`src/rtl/mpeg2_frame_sched.sv`:
```
// Ping-pong frame-buffer scheduler: tracks ownership of two frame buffers between
// host and MPEG2 encoder core, launches the core per committed buffer, and runs a watchdog.
module mpeg2_frame_sched #(
  parameter logic [31:0] TIMEOUT = 32'd1000000
) (
  input  logic        clock,
  input  logic        reset,
  input  logic [7:0]  addr,
  input  logic        rd_en,
  input  logic        wr_en,
  input  logic [31:0] dataIn,
  output logic [31:0] dataOut,
  output logic        enc_start,
  output logic        enc_buf_sel,
  output logic        enc_abort,
  input  logic        enc_done,
  output logic        irq
);

  typedef enum logic [1:0] {
    IDLE  = 2'd0,
    START = 2'd1,
    RUN   = 2'd2,
    ERR   = 2'd3
  } state_t;

  localparam logic [1:0] BUF_EMPTY = 2'd0;
  localparam logic [1:0] BUF_FULL  = 2'd1;
  localparam logic [1:0] BUF_BUSY  = 2'd2;

  state_t      state_reg;
  logic        hbuf_reg;
  logic        ebuf_reg;
  logic        enable_reg;
  logic        irq_en_reg;
  logic        overflow_reg;
  logic        timeout_reg;
  logic        irq_pend_reg;
  logic        enc_start_reg;
  logic        enc_abort_reg;
  logic [31:0] frame_cnt_reg;
  logic [31:0] watchdog_reg;
  logic [31:0] wd_cnt_reg;
  logic [1:0]  buf_state [2];

  logic        ctrl_wr;
  logic        commit_req;
  logic        commit_ok;
  logic        clear_err;
  logic        cnt_clear;
  logic        wd_write;
  logic        start_ev;
  logic        done_ev;
  logic        expire_ev;
  logic        irq_set;
  logic [31:0] status;

  assign ctrl_wr    = wr_en && (addr == 8'h00);
  assign commit_req = ctrl_wr && dataIn[0];
  assign clear_err  = ctrl_wr && dataIn[3];
  assign cnt_clear  = wr_en && (addr == 8'h01);
  assign wd_write   = wr_en && (addr == 8'h02);
  assign commit_ok  = commit_req && (buf_state[hbuf_reg] == BUF_EMPTY);

  assign start_ev  = (state_reg == START);
  assign done_ev   = (state_reg == RUN) && enc_done;
  // >= rather than == so a watchdog shrunk mid-frame still fires instead of waiting for wrap
  assign expire_ev = (state_reg == RUN) && !enc_done && (watchdog_reg != 32'd0) &&
                     (wd_cnt_reg >= watchdog_reg - 32'd1);
  assign irq_set   = irq_en_reg && (done_ev || expire_ev);

  // Host commits only ever touch an EMPTY buffer and the FSM only a non-EMPTY one,
  // so both can update the pair in the same cycle without conflict.
  genvar gi;
  generate
    for (gi = 0; gi < 2; gi++) begin : g_buf
      localparam logic IDX = 1'(gi);
      logic [1:0] st_reg;

      always_ff @(posedge clock) begin
        if (reset) begin
          st_reg <= BUF_EMPTY;
        end else if (commit_ok && (hbuf_reg == IDX)) begin
          st_reg <= BUF_FULL;
        end else if (ebuf_reg == IDX) begin
          if (start_ev)
            st_reg <= BUF_BUSY;
          else if (done_ev || expire_ev)
            st_reg <= BUF_EMPTY;
        end
      end

      assign buf_state[gi] = st_reg;
    end
  endgenerate

  always_ff @(posedge clock) begin
    if (reset) begin
      hbuf_reg      <= 1'b0;
      enable_reg    <= 1'b0;
      irq_en_reg    <= 1'b0;
      overflow_reg  <= 1'b0;
      timeout_reg   <= 1'b0;
      irq_pend_reg  <= 1'b0;
      frame_cnt_reg <= 32'd0;
      watchdog_reg  <= TIMEOUT;
    end else begin
      if (commit_ok)
        hbuf_reg <= ~hbuf_reg;
      if (ctrl_wr) begin
        enable_reg <= dataIn[1];
        irq_en_reg <= dataIn[2];
      end
      // Clears first so a same-cycle set takes priority
      if (clear_err) begin
        overflow_reg <= 1'b0;
        timeout_reg  <= 1'b0;
        irq_pend_reg <= 1'b0;
      end
      if (commit_req && !commit_ok)
        overflow_reg <= 1'b1;
      if (expire_ev)
        timeout_reg <= 1'b1;
      if (irq_set)
        irq_pend_reg <= 1'b1;
      if (cnt_clear)
        frame_cnt_reg <= 32'd0;
      else if (done_ev)
        frame_cnt_reg <= frame_cnt_reg + 32'd1;
      if (wd_write)
        watchdog_reg <= dataIn;
    end
  end

  always_ff @(posedge clock) begin
    if (reset) begin
      state_reg     <= IDLE;
      ebuf_reg      <= 1'b0;
      wd_cnt_reg    <= 32'd0;
      enc_start_reg <= 1'b0;
      enc_abort_reg <= 1'b0;
    end else begin
      enc_start_reg <= 1'b0;
      enc_abort_reg <= 1'b0;
      case (state_reg)
        IDLE: begin
          if (enable_reg && (buf_state[ebuf_reg] == BUF_FULL)) begin
            state_reg     <= START;
            enc_start_reg <= 1'b1;
          end
        end
        START: begin
          state_reg  <= RUN;
          wd_cnt_reg <= 32'd0;
        end
        RUN: begin
          if (done_ev) begin
            state_reg <= IDLE;
            ebuf_reg  <= ~ebuf_reg;
          end else if (expire_ev) begin
            state_reg     <= ERR;
            ebuf_reg      <= ~ebuf_reg;
            enc_abort_reg <= 1'b1;
          end else begin
            wd_cnt_reg <= wd_cnt_reg + 32'd1;
          end
        end
        ERR: begin
          if (clear_err)
            state_reg <= IDLE;
        end
        default: state_reg <= IDLE;
      endcase
    end
  end

  assign status = {18'd0, ebuf_reg, hbuf_reg, 2'd0, state_reg,
                   irq_pend_reg, timeout_reg, overflow_reg, irq_en_reg, enable_reg,
                   buf_state[1] != BUF_EMPTY, buf_state[0] != BUF_EMPTY,
                   buf_state[hbuf_reg] == BUF_EMPTY};

  always_comb begin
    dataOut = 32'd0;
    if (rd_en) begin
      case (addr)
        8'h00:   dataOut = status;
        8'h01:   dataOut = frame_cnt_reg;
        8'h02:   dataOut = watchdog_reg;
        default: dataOut = 32'd0;
      endcase
    end
  end

  assign enc_start   = enc_start_reg;
  assign enc_abort   = enc_abort_reg;
  assign enc_buf_sel = ebuf_reg;
  assign irq         = irq_pend_reg & irq_en_reg;

endmodule

```
`config.mk`:
```
export PLATFORM = ihp-sg13g2
export DESIGN_NAME = mpeg2_frame_sched
export DESIGN_NICKNAME = d
export VERILOG_FILES = /design/src/rtl/mpeg2_frame_sched.sv
export SDC_FILE = /design/constraint.sdc
export NUM_CORES = 1
export LEC_CHECK = 0
export BUFFER_PORTS_ARGS = -buffer_cell sg13g2_buf_4
export CORE_ASPECT_RATIO = 0.6
export CORE_UTILIZATION = 35
export CTS_CLUSTER_SIZE = 6
export DETAILED_ROUTE_END_ITERATION = 10
export PLACE_DENSITY = 0.58
export SYNTH_ARGS = -nofsm -noshare
export SYNTH_HDL_FRONTEND = slang
export SYNTH_SLANG_ARGS = --single-unit
```
`constraint.sdc`:
```
create_clock -name clock -period 3.2 [get_ports clock]
set_input_delay 0.16 -clock clock [delete_from_list [all_inputs] [get_ports clock]]
set_output_delay 0.16 -clock clock [all_outputs]
set_load 0.01 [all_outputs]
```
# Word-level counts from Yosys, hierarchy flattened
# Index checks and enable logic that the tools add are counted.
# classes
eq_ne,12
order_cmp,3
n_mux,30
add_sub_neg,3
reduce_logical,45
bitwise_logic,7
# op_table
operator,n
two-way mux 32 bit,3
one-hot mux 32 bit (3 select lines),1
adder 32 x 1 -> 32 bit (second input constant),2
one-hot mux 32 bit (2 select lines),1
greater-or-equal comparator 32 bit,1
nonzero test 32 bit,1
subtractor 32 x 1 -> 32 bit (second input constant),1
two-way mux 2 bit,12
nonzero test 2 bit,9
logical AND 1 bit,15
two-way mux 1 bit,12
AND reduction 2 bit,5
== test 8 x 1 -> 1 bit (second input constant),1
== test 8 x 2 -> 1 bit (second input constant),1
logical NOT 8 bit,1
!= test 2 bit (second input constant),4
one-hot mux 2 bit (4 select lines),1
OR reduction 2 bit,4
AND reduction 3 bit,2
nonzero test 3 bit,2
== test 2 x 1 -> 1 bit (second input constant),2
== test 2 bit (second input constant),2
greater-or-equal comparator 2 bit (second input constant),2
logical NOT 2 bit,2
8 further kinds,13
# totals
output_inout_bits,36
input_bits,45
register_bits,111
wordCells,117

# Longest topological paths before layout
# Gate-level depths: netlist of the first run.
# depth
word_depth,9
ltp_mapped,18
mapped_depth_nobuf,11

# Worst setup path after synthesis of the first run
# OpenSTA, ideal clock, no wires.
# synth_timing
path_type,reg-to-reg
from,register watchdog_reg[0]
to,register wd_cnt_reg[10]
setup_ps,119
path_slack_ps,957
t_arrival_ps,2124
stages_incl_launch_ff,18
required_ps,3081
period_less_slack_ps,2243
path_buffers,7
path_cell_list,dfrbpq_1 buf_8 or4_1 buf_4 or4_1 buf_4 buf_8 nor4_2 nor3_1 nor4_2 nand3_1 o21ai_1 a21oi_1 buf_4 and2_1 buf_4 buf_8 a21o_1
# synth_via
elab_chain_len,5
word_cells_on_any_way,7
cone_classes,add/sub (1); order compare (1); eq/ne (1); reduce/logical (4)
# synth_lines
item,line_no,text
start: declaration,42,logic [31:0] watchdog_reg;
start signal: assignment,131,watchdog_reg <= dataIn;
subtractor 32 x 1 -> 32 bit or nonzero test 32 bit (tied branches),"69, 68",
greater-or-equal comparator 32 bit or logical AND 1 bit (tied branches),"69, 68",
logical AND 1 bit *,68,assign expire_ev = (state_reg == RUN) && !enc_done && (watchdog_reg != 32'd0) &&
!= test 2 bit (no source line) *,n/a,
AND reduction 3 bit (no source line) *,n/a,
end signal: assignment,165,wd_cnt_reg <= wd_cnt_reg + 32'd1;
end: declaration,43,logic [31:0] wd_cnt_reg;
# Every way passes the cells marked *; elsewhere a longest branch is shown, timed or not.
# A chain may end at the register's enable or synchronous reset.

# Worst setup path in the final report of the first run
# layout_timing
from,register watchdog_reg[0]
to,register wd_cnt_reg[18]
# Same word-level chain as after synthesis.

==> metrics.cfg, run 1 <==
[yosys]
syn_inst = 1090
ffs_latches_synth = 111
post_synth_instance_area_um2 = 14800
avgSynthCellArea_um2 = 13.6
synth-main-ff-cell = sg13g2_dfrbpq_1
synth_warnings = 1
ys_top_cells_by_area = sg13g2_dfrbpq_1 (37%), sg13g2_nand2_1 (5.4%), sg13g2_a21oi_1 (5.3%)
post-synth-top-area-cell = sg13g2_dfrbpq_1
seq_area_frac_synth_pct = 36.7
synth_common_cells = sg13g2_dfrbpq_1 (111), sg13g2_nand2_1 (110), sg13g2_nor2_1 (104)
yosys.cell_count.top_type = sg13g2_dfrbpq_1
share_of_yosys_cell_area_claimed_by_the_top_area_cell_type_pct = 36.7
synth.distinct_cells = 34

[final_layout]
diodes = 0
drive_above_1_share_pct = 9.16
post-route-util_pct = 41.6
instances_no_fill = 1256
num-nets-final = 1302
area_delta_synth_final_pct = 15.3

[outcome]
failed_checks = max-fanout violations
outcome = complete, but fails checks

[route]
wl_per_cell_um = 27.1
drt_pass1_iterations = 4
via_per_inst = 5.96
wl_um = 34000
ant_nets_after_route = 0
dr_total_vias = 7488
drt_iter0_markers = 264
post-route-drc-count = 0

[timing]
slew_headroom_pct = 82.6
tightestPinTransition_ps = 435
hold_viol_final = 0
count_of_endpoints_failing_setup_in_the_final_report = 0
unrepaired_setup_endpoints_after_global_routing = false
fin_worst_skew_ps = 4.55
setup-tns-final_ps = 0
fanout_violations = 1
post-route-min-period_ps = 2860
final_critical_path_share_of_the_clock_period_pct = 89.4
final_critical_path_setup_slack_ps = 339
fmax_mhz = 350
timing.final.max_slew_violations = 0

[place]
detailedPlace.worstSlack_ps = 359
post-dp-hpwl_um = 28100
gp_congestion = 0.512
numPlacedInstances = 1232
buffer_ports.inserted = 80

[setup_path]
critPathMaxFanout = 8
critical_path.startpoint = watchdog_reg[0]
crit_path_end_kind = flop
r2r_endpoint = wd_cnt_reg[18]
path_delay_family = simple AND/OR/NAND/NOR gates
worst_setup_path_endpoint = wd_cnt_reg[18]
critical_path_cell_count = 13
slowest_cell_delay_on_critical_path_ps = 320
worstPathBufferInverterCount = 2
crit_path_start_kind = flop
worstPathRequired_ps = 3380
reg2reg_depth = 13
crit-reg2reg-launch = watchdog_reg[0]
worstSetupPathType = flop to flop
data_arrival_time_of_the_worst_path_ps = 3040
cells_along_the_critical_path = or4_1 -> or4_1 -> buf_1 -> nor4_2 -> and2_1 -> a21oi_1 -> o21ai_1 -> a221oi_1 -> a22oi_1 -> o21ai_1 -> buf_1 -> a21o_1 -> o21ai_1
regToRegSetupSlack_ps = 340
slowest_stage = sg13g2_or4_1
cp_common_cell = sg13g2_o21ai_1

[clock_network]
clkSlewWorstSetupHoldPaths_ps = 30
post_cts_resize_count = 0
cts_max_level = 4
cts_tree = built
worstSkewPairLatency_ps = 310
clock-root-buffer = sg13g2_buf_8
total_clock_buffers_created_by_cts = 17
clock_sinks = 111
clk_path_buf_depth = 2

[job]
max_cap_viol_count = 0

[grt]
grt_max_degree = 17
antenna_found_initial = 0
global_route_wire_length_before_repair_um = 52900
first_global_vias = 7991
track_usage_pct = 7.72
overflow_left_after_global_routing = 0

[floorplanning]
num_io_pins = 81
fp.dieH_um = 194
die_area_um2 = 58500
initial_utilization_pct = 36.1
die_width_um = 301
taps_inserted = 0
core_region_area_um2 = 41100
placementRows = 41

[power]
power_frac_clock_pct = 36.9
pwr-share-seq_pct = 59.7
power_report.internal_total_uw = 2670
swShare_pct = 14.7
power-per-cell-area_nw_per_um2 = 183
ir_drop_mv = 4.44
p_leak_uw = 1.56
share_of_total_power_in_combinational_logic_pct = 3.4
power_switching_uw = 459

[hold_path]
worstHoldPathType = input port to flop

## kinds of logic (layout without fill, tap and decap cells)
family,after synthesis,in the layout,share of synthesized area [%]
XOR/XNOR,49,49,4.80
buffers and inverters,177,233,9.24
AND/OR/NAND/NOR,473,473,28.8
other,1,111,0.0490
AO/OA/AOI/OAI,259,259,17.9
multiplexers,20,20,2.45
flip-flops,111,111,36.7
## per-stage QoR
step	instance area (um2)	power, uW	hold WS [ps]
5_1_grt	17100	3210	2.79
3_5_place_dp	16200	1990	297
3_3_place_gp	16200	1990	291
6_report	17100	3130	23.9
2_1_floorplan	15600	1940	263
4_1_cts	17100	3150	0.128
## what timing repair did
action / in CTS / in global routing
hold buffers: 6 / 0
hold endpoints to repair: 6 / 0
setup buffers: 0 / 0
setup endpoints to repair: 0 / 0
## layout by cell type (no fill, tap or decap), drive strengths merged, types with 37 or more instances in the layout
cell type and count:
nand2b 44, a21oi 87, o21ai 74, inv 60, dfrbpq 111, nor2b 37, a21o 39, nor2 104
a22oi 42, tiehi 111, nand2 112, buf 167
## layout make-up
type / instances / area [um2]
multi-input combinational: 801 / 8010
fill: 2616 / 24000
tie: 111 / 806
clock inverter: 1 / 5.44
timing repair buffer: 156 / 1770
sequential: 111 / 5440
clock buffer: 17 / 749
inverter: 59 / 321
## power groups by stage
| stage | logic (uW) | registers, uW | clock network [uW] |
|---|---|---|---|
| after CTS | 103 | 1870 | 1180 |
| final | 105 | 1870 | 1150 |
| after global routing | 115 | 1870 | 1220 |
| after floorplan | 52.6 | 1890 | 0 |
| after global placement | 98.6 | 1890 | 0 |
| after detailed placement | 98.1 | 1890 | 0 |
## metal layers
layer   vias to the layer above  routed length (um)  global-route usage (%)
Metal1                     3995                   -                       -
Metal2                     3423               14600                    14.4
Metal3                       68               18900                    16.1
Metal4                        2                 333                       0
Metal5                        -                 109                       0
## worst min-delay path by stage
| stage | from | endpoint | slack (ps) | depth (start not counted) |
|---|---|---|---|---|
| 6_report | reset | enable_reg | 20 | 2 |
| 5_1_grt | dataIn[30] | watchdog_reg[30] | 3 | 3 |
| 4_1_cts | dataIn[27] | watchdog_reg[27] | 0.1 | 3 |
| 3_5_place_dp | timeout_reg | timeout_reg | 300 | 2 |
| 3_3_place_gp | timeout_reg | timeout_reg | 290 | 2 |
| 2_1_floorplan | state_reg[1] | enc_start | 260 | 1 |
(Power assumes the default switching activity.)
==> run 2, diff against run 1 <==
Settings changed: RECOVER_POWER set to 100.
==> metrics.cfg, run 2 (synthesis gave the netlist of run 1 again) <==
[power]
share_of_total_power_in_combinational_logic_pct = 3.4  ; about the same
pwr-share-seq_pct = 59.8  ; about the same
swShare_pct = 14.6  ; -0.078 points
ir_drop_mv = 4.41  ; -0.70%
power-per-cell-area_nw_per_um2 = 184  ; +0.29%
power_report.internal_total_uw = 2670  ; about the same
p_leak_uw = 1.56  ; -0.28%
totalPowerFinal_uw = 3130  ; -0.11%
power_switching_uw = 456  ; -0.63%
power_frac_clock_pct = 36.8  ; about the same

[route]
post-route-drc-count = 0  ; unchanged
ant_nets_after_route = 0  ; unchanged
wl_per_cell_um = 27.2  ; +0.21%
wl_um = 34100  ; +0.21%
dr_total_vias = 7505  ; +0.23%
detail_route.wirelength.metal2_um = 14600  ; -0.31%
metal3_length_um = 19100  ; +0.73%
drt_pass1_iterations = 4  ; unchanged
wl_metal4_um = 314  ; -5.7%
via_per_inst = 5.98  ; +0.23%
drt_iter0_markers = 256  ; -3.0%

[clock_network]
post_cts_resize_count = 0  ; unchanged
ctsHoldBuffers = 6  ; unchanged
cts_tree = built
clock-root-buffer = sg13g2_buf_8
clk_path_buf_depth = 2  ; unchanged
worstSkewPairLatency_ps = 310  ; about the same
clock_sinks = 111  ; unchanged
clkSlewWorstSetupHoldPaths_ps = 30  ; about the same
cts_max_level = 4  ; unchanged
total_clock_buffers_created_by_cts = 17  ; unchanged
post-cts-setup-buffer-count = 0  ; unchanged

[floorplanning]
initial_utilization_pct = 36.1  ; unchanged
die_area_um2 = 58500  ; unchanged
placementRows = 41  ; unchanged
num_io_pins = 81  ; unchanged
taps_inserted = 0  ; unchanged
die_width_um = 301  ; unchanged
core_region_area_um2 = 41100  ; unchanged
fp.dieH_um = 194  ; unchanged

[final_layout]
combined_flip_flop_and_latch_cell_area_um2 = 5440  ; unchanged
post-route-cell-area_um2 = 17000  ; -0.39%
diodes = 0  ; unchanged
drive_above_1_share_pct = 5.81  ; -3.3 points
instances_no_fill = 1256  ; unchanged
layout.cells.most_common_list = sg13g2_dfrbpq_1 (111), sg13g2_tiehi (111), sg13g2_nand2_1 (110)
num-nets-final = 1302  ; unchanged
fillers = 2625  ; +0.34%
multi_input_gate_area_in_the_final_layout_um2 = 7960  ; -0.54%
area_delta_synth_final_pct = 14.9

[place]
post-dp-hpwl_um = 28100  ; unchanged
place_area_um2 = 16200  ; unchanged
gp_congestion = 0.512  ; unchanged
buffer_ports.inserted = 80  ; unchanged
numPlacedInstances = 1232  ; unchanged

[grt]
track_usage_pct = 7.72  ; unchanged
grt_max_degree = 17  ; unchanged
overflow_left_after_global_routing = 0  ; unchanged
antenna_found_initial = 0  ; unchanged
first_global_vias = 7991  ; unchanged
global_route_wire_length_before_repair_um = 52900  ; unchanged

[timing]
count_of_endpoints_failing_setup_in_the_final_report = 0  ; unchanged
timing.final.max_slew_violations = 0  ; unchanged
fin_worst_skew_ps = 4.70  ; +0.142 ps
setup-tns-final_ps = 0  ; unchanged
minimum_hold_slack_ps = 25.4  ; +1.53 ps
tightestPinTransition_ps = 435  ; -0.466 ps
unrepaired_setup_endpoints_after_global_routing = false
fmax_mhz = 350  ; about the same
final_critical_path_share_of_the_clock_period_pct = 89.4  ; about the same
fanout_violations = 1  ; unchanged
post-route-min-period_ps = 2860  ; +0.303 ps
slew_headroom_pct = 82.7  ; about the same
hold_viol_final = 0  ; unchanged

[outcome]
failed_checks = max-fanout violations
outcome = complete, but fails checks

[setup_path]
data_arrival_time_of_the_worst_path_ps = 3040  ; about the same
worstSetupPathType = flop to flop
crit_path_end_kind = flop
worstPathRequired_ps = 3380  ; about the same
worstPathBufferInverterCount = 2  ; unchanged
cp_common_cell = sg13g2_o21ai_1
path_delay_family = simple AND/OR/NAND/NOR gates
slowest_cell_delay_on_critical_path_ps = 330  ; about the same
cells_along_the_critical_path = or4_1 -> or4_1 -> buf_1 -> nor4_2 -> and2_1 -> a21oi_1 -> o21ai_1 -> a221oi_1 -> a22oi_1 -> o21ai_1 -> buf_1 -> a21o_1 -> o21ai_1
slowest_stage = sg13g2_or4_1
crit_path_start_kind = flop
critPathMaxFanout = 8  ; unchanged

[job]
max_cap_viol_count = 0  ; unchanged

[hold_path]
worstHoldPathType = input port to flop

run 2: changes by cell type in the layout (fill, tap and decap cells not counted):
cell,before,now
sg13g2_buf_4,80,43
sg13g2_dlygate4sd2_1,0,34
sg13g2_buf_1,69,73
sg13g2_nor4_1,10,14
sg13g2_nor4_2,9,5
sg13g2_buf_2,1,0
run 2: worst register-to-register path: stages (launching register included):
cell,delay [ps]
sg13g2_dfrbpq_1,250
sg13g2_or4_1,330
sg13g2_or4_1,280
sg13g2_buf_1,150
sg13g2_nor4_2,250
sg13g2_and2_1,220
sg13g2_a21oi_1,90
sg13g2_o21ai_1,140
sg13g2_a221oi_1,120
sg13g2_a22oi_1,230
sg13g2_o21ai_1,250
sg13g2_buf_1,200
sg13g2_a21o_1,140
sg13g2_o21ai_1,80
run 2: area by class of cell:
cell class | count | share of cell area, %
clock buffers | 17 | 4.40
clock inverters | 1 | 0.0320
inverters | 59 | 1.89
multi-input cells | 801 | 46.8
flip-flops and latches | 111 | 31.9
tie cells | 111 | 4.73
repair buffers | 156 | 10.3
run 2: worst paths after layout:
check	start	endpoint	slack, ps	cells past startpoint
setup / recovery	watchdog_reg[0]	wd_cnt_reg[18]	340	13
hold / removal	reset	enable_reg	30	2
setup reg to reg	watchdog_reg[0]	wd_cnt_reg[18]	340	13
hold reg to reg	timeout_reg	timeout_reg	300	2
run 2: power by group through the flow:
| stage | Clock, uW | Combinational, uW | Sequential [uW] |
|---|---|---|---|
| floorplan | 0 | 52.6 | 1890 |
| global placement | 0 | 98.6 | 1890 |
| detailed placement | 0 | 98.1 | 1890 |
| CTS | 1180 | 103 | 1870 |
| global route | 1220 | 115 | 1870 |
| finish | 1150 | 105 | 1870 |
run 2: stage by stage:
step | worst slack, ps | util [%]
6_report | 339 | 41.5
5_1_grt | 92.2 | 41.5
4_1_cts | 367 | 41.6
3_5_place_dp | 359 | 39.6
3_3_place_gp | 420 | 39.6
2_1_floorplan | 957 | -
run 2: routing by layer:
metal	vias up	part of all wire (%)	track usage, %
Metal4	2	0.92	0
Metal1	3996	-	-
Metal2	3453	43	14.4
Metal5	-	0.32	0
Metal3	54	56	16.1
==> run 3, diff against run 2 <==
Settings changed: CELL_PAD_IN_SITES_DETAIL_PLACEMENT set to 0, CELL_PAD_IN_SITES_GLOBAL_PLACEMENT set to 1, PLACE_DENSITY 0.58 to 0.7.
==> metrics.cfg, run 3 (synthesis gave the netlist of run 1 again) <==
[outcome]
outcome = complete, but fails checks
failed_checks = max-fanout violations

[route]
drt_iter0_markers = 277  ; +8.2%
drt_pass1_iterations = 4  ; unchanged
via_per_inst = 5.97  ; about the same
wl_um = 35200  ; +3.1%
ant_nets_after_route = 0  ; unchanged
wl_per_cell_um = 27.9  ; +2.9%
post-route-drc-count = 0  ; unchanged
dr_total_vias = 7514  ; +0.12%

[final_layout]
post-route-cell-area_um2 = 17000  ; about the same
diodes = 0  ; unchanged
drive_above_1_share_pct = 5.88  ; +0.070 points
layout.cells.most_common_list = sg13g2_dfrbpq_1 (111), sg13g2_tiehi (111), sg13g2_nand2_1 (110)
area_delta_synth_final_pct = 14.9  ; about the same
num-nets-final = 1304  ; +0.15%

[timing]
hold_viol_final = 0  ; unchanged
fin_worst_skew_ps = 7.97  ; +3.27 ps
unrepaired_setup_endpoints_after_global_routing = false
fanout_violations = 1  ; unchanged
fmax_mhz = 346  ; -1.1%
setup-tns-final_ps = 0  ; unchanged
count_of_endpoints_failing_setup_in_the_final_report = 0  ; unchanged
final_critical_path_share_of_the_clock_period_pct = 90.4  ; +0.97 points
timing.final.max_slew_violations = 0  ; unchanged
tightestPinTransition_ps = 469  ; +34.1 ps
slew_headroom_pct = 81.3  ; -1.4 points
post-route-min-period_ps = 2890  ; +31.0 ps

[place]
post-dp-hpwl_um = 29100  ; +3.6%
place_area_um2 = 16300  ; +0.19%
gp_congestion = 0.514  ; +0.41%
buffer_ports.inserted = 80  ; unchanged

[grt]
antenna_found_initial = 0  ; unchanged
grt_max_degree = 17  ; unchanged
overflow_left_after_global_routing = 0  ; unchanged
track_usage_pct = 7.99  ; +0.28 points
global_route_wire_length_before_repair_um = 54300  ; +2.8%
first_global_vias = 8183  ; +2.4%

[clock_network]
cts_tree = built
worstSkewPairLatency_ps = 310  ; about the same
post-cts-setup-buffer-count = 0  ; unchanged
total_clock_buffers_created_by_cts = 17  ; unchanged
clock_sinks = 111  ; unchanged
clk_path_buf_depth = 2  ; unchanged
cts_max_level = 4  ; unchanged
clkSlewWorstSetupHoldPaths_ps = 30  ; about the same
post_cts_resize_count = 0  ; unchanged
clock-root-buffer = sg13g2_buf_8

[floorplanning]
num_io_pins = 81  ; unchanged
placementRows = 41  ; unchanged
fp.dieH_um = 194  ; unchanged
core_region_area_um2 = 41100  ; unchanged
die_area_um2 = 58500  ; unchanged
taps_inserted = 0  ; unchanged
initial_utilization_pct = 36.1  ; unchanged
die_width_um = 301  ; unchanged

[setup_path]
worstSetupPathType = flop to flop
worstPathRequired_ps = 3390  ; about the same
data_arrival_time_of_the_worst_path_ps = 3080  ; +40 ps
crit_path_start_kind = flop
slowest_stage = sg13g2_or4_1
worstPathBufferInverterCount = 2  ; unchanged
path_delay_family = simple AND/OR/NAND/NOR gates
slowest_cell_delay_on_critical_path_ps = 350  ; +20 ps
critPathMaxFanout = 8  ; unchanged
crit_path_end_kind = flop
cells_along_the_critical_path = or4_1 -> or4_1 -> buf_1 -> nor2_1 -> mux2_1 -> nor4_1 -> a21o_1 -> a221oi_1 -> o21ai_1 -> a21oi_1 -> and2_1 -> buf_1 -> a21o_1

[power]
p_leak_uw = 1.56  ; -0.11%
totalPowerFinal_uw = 3140  ; +0.34%
ir_drop_mv = 6.97  ; +58%
power-per-cell-area_nw_per_um2 = 184  ; +0.30%

[hold_path]
worstHoldPathType = input port to flop

[job]
max_cap_viol_count = 0  ; unchanged

==> run 3: cell types whose count changed in the layout (fill, tap and decap cells not counted) <==
cell and change:
sg13g2_buf_1 +4, sg13g2_dlygate4sd3_1 -2, sg13g2_nor4_1 -1, sg13g2_nor4_2 +1
==> run 3: worst reg2reg max path, stage by stage, from the launching register on <==
cell	delay, ps
sg13g2_dfrbpq_1	250
sg13g2_or4_1	310
sg13g2_or4_1	350
sg13g2_buf_1	180
sg13g2_nor2_1	180
sg13g2_mux2_1	150
sg13g2_nor4_1	50
sg13g2_a21o_1	120
sg13g2_a221oi_1	180
sg13g2_o21ai_1	130
sg13g2_a21oi_1	250
sg13g2_and2_1	250
sg13g2_buf_1	220
sg13g2_a21o_1	150
==> run 3: layer usage <==
metal   wire length [um]  GRT usage [%]  vias up
Metal1                 -              -     4007
Metal2             14600           14.8     3421
Metal4               494              0        2
Metal3             20000           16.9       84
Metal5                 3              0        -
==> run 3: path summary, 6_finish.rpt <==
kind,endpoint,start,slack [ps],cells past startpoint
max,wd_cnt_reg[5],watchdog_reg[0],310,13
min,watchdog_reg[29],dataIn[29],30,3
max reg2reg,wd_cnt_reg[5],watchdog_reg[0],310,13
min reg2reg,timeout_reg,timeout_reg,310,2
==> run 3: timing repair <==
item / CTS / global route
hold buffers: 4 / 0
endpoints found under the hold margin: 4 / 0
endpoints found under the setup margin: 0 / 0
==> run 3: metrics by stage <==
step	hold slack [ps]	setup slack (ps)	instances	utilization (%)
2_1_floorplan	263	957	1200	-
3_3_place_gp	302	463	1236	39.6
3_5_place_dp	297	375	1236	39.6
4_1_cts	0.0684	360	1258	41.6
5_1_grt	9.61	90.0	1258	41.5
6_report	26.9	308	1258	41.5
==> run 3: final cells by class <==
class	count	area [um2]
Clock buffer	17	749
Multi-Input combinational cell	801	7970
Sequential cell	111	5440
Timing Repair Buffer	158	1740
Inverter	59	321
Fill cell	2613	24000
Clock inverter	1	5.44
Tie cell	111	806
==> run 3: where the power goes <==
part	total (uW)	switching (uW)	internal (uW)
Combinational	105	54.7	49.8
Sequential	1870	2.22	1870
Clock	1160	410	750
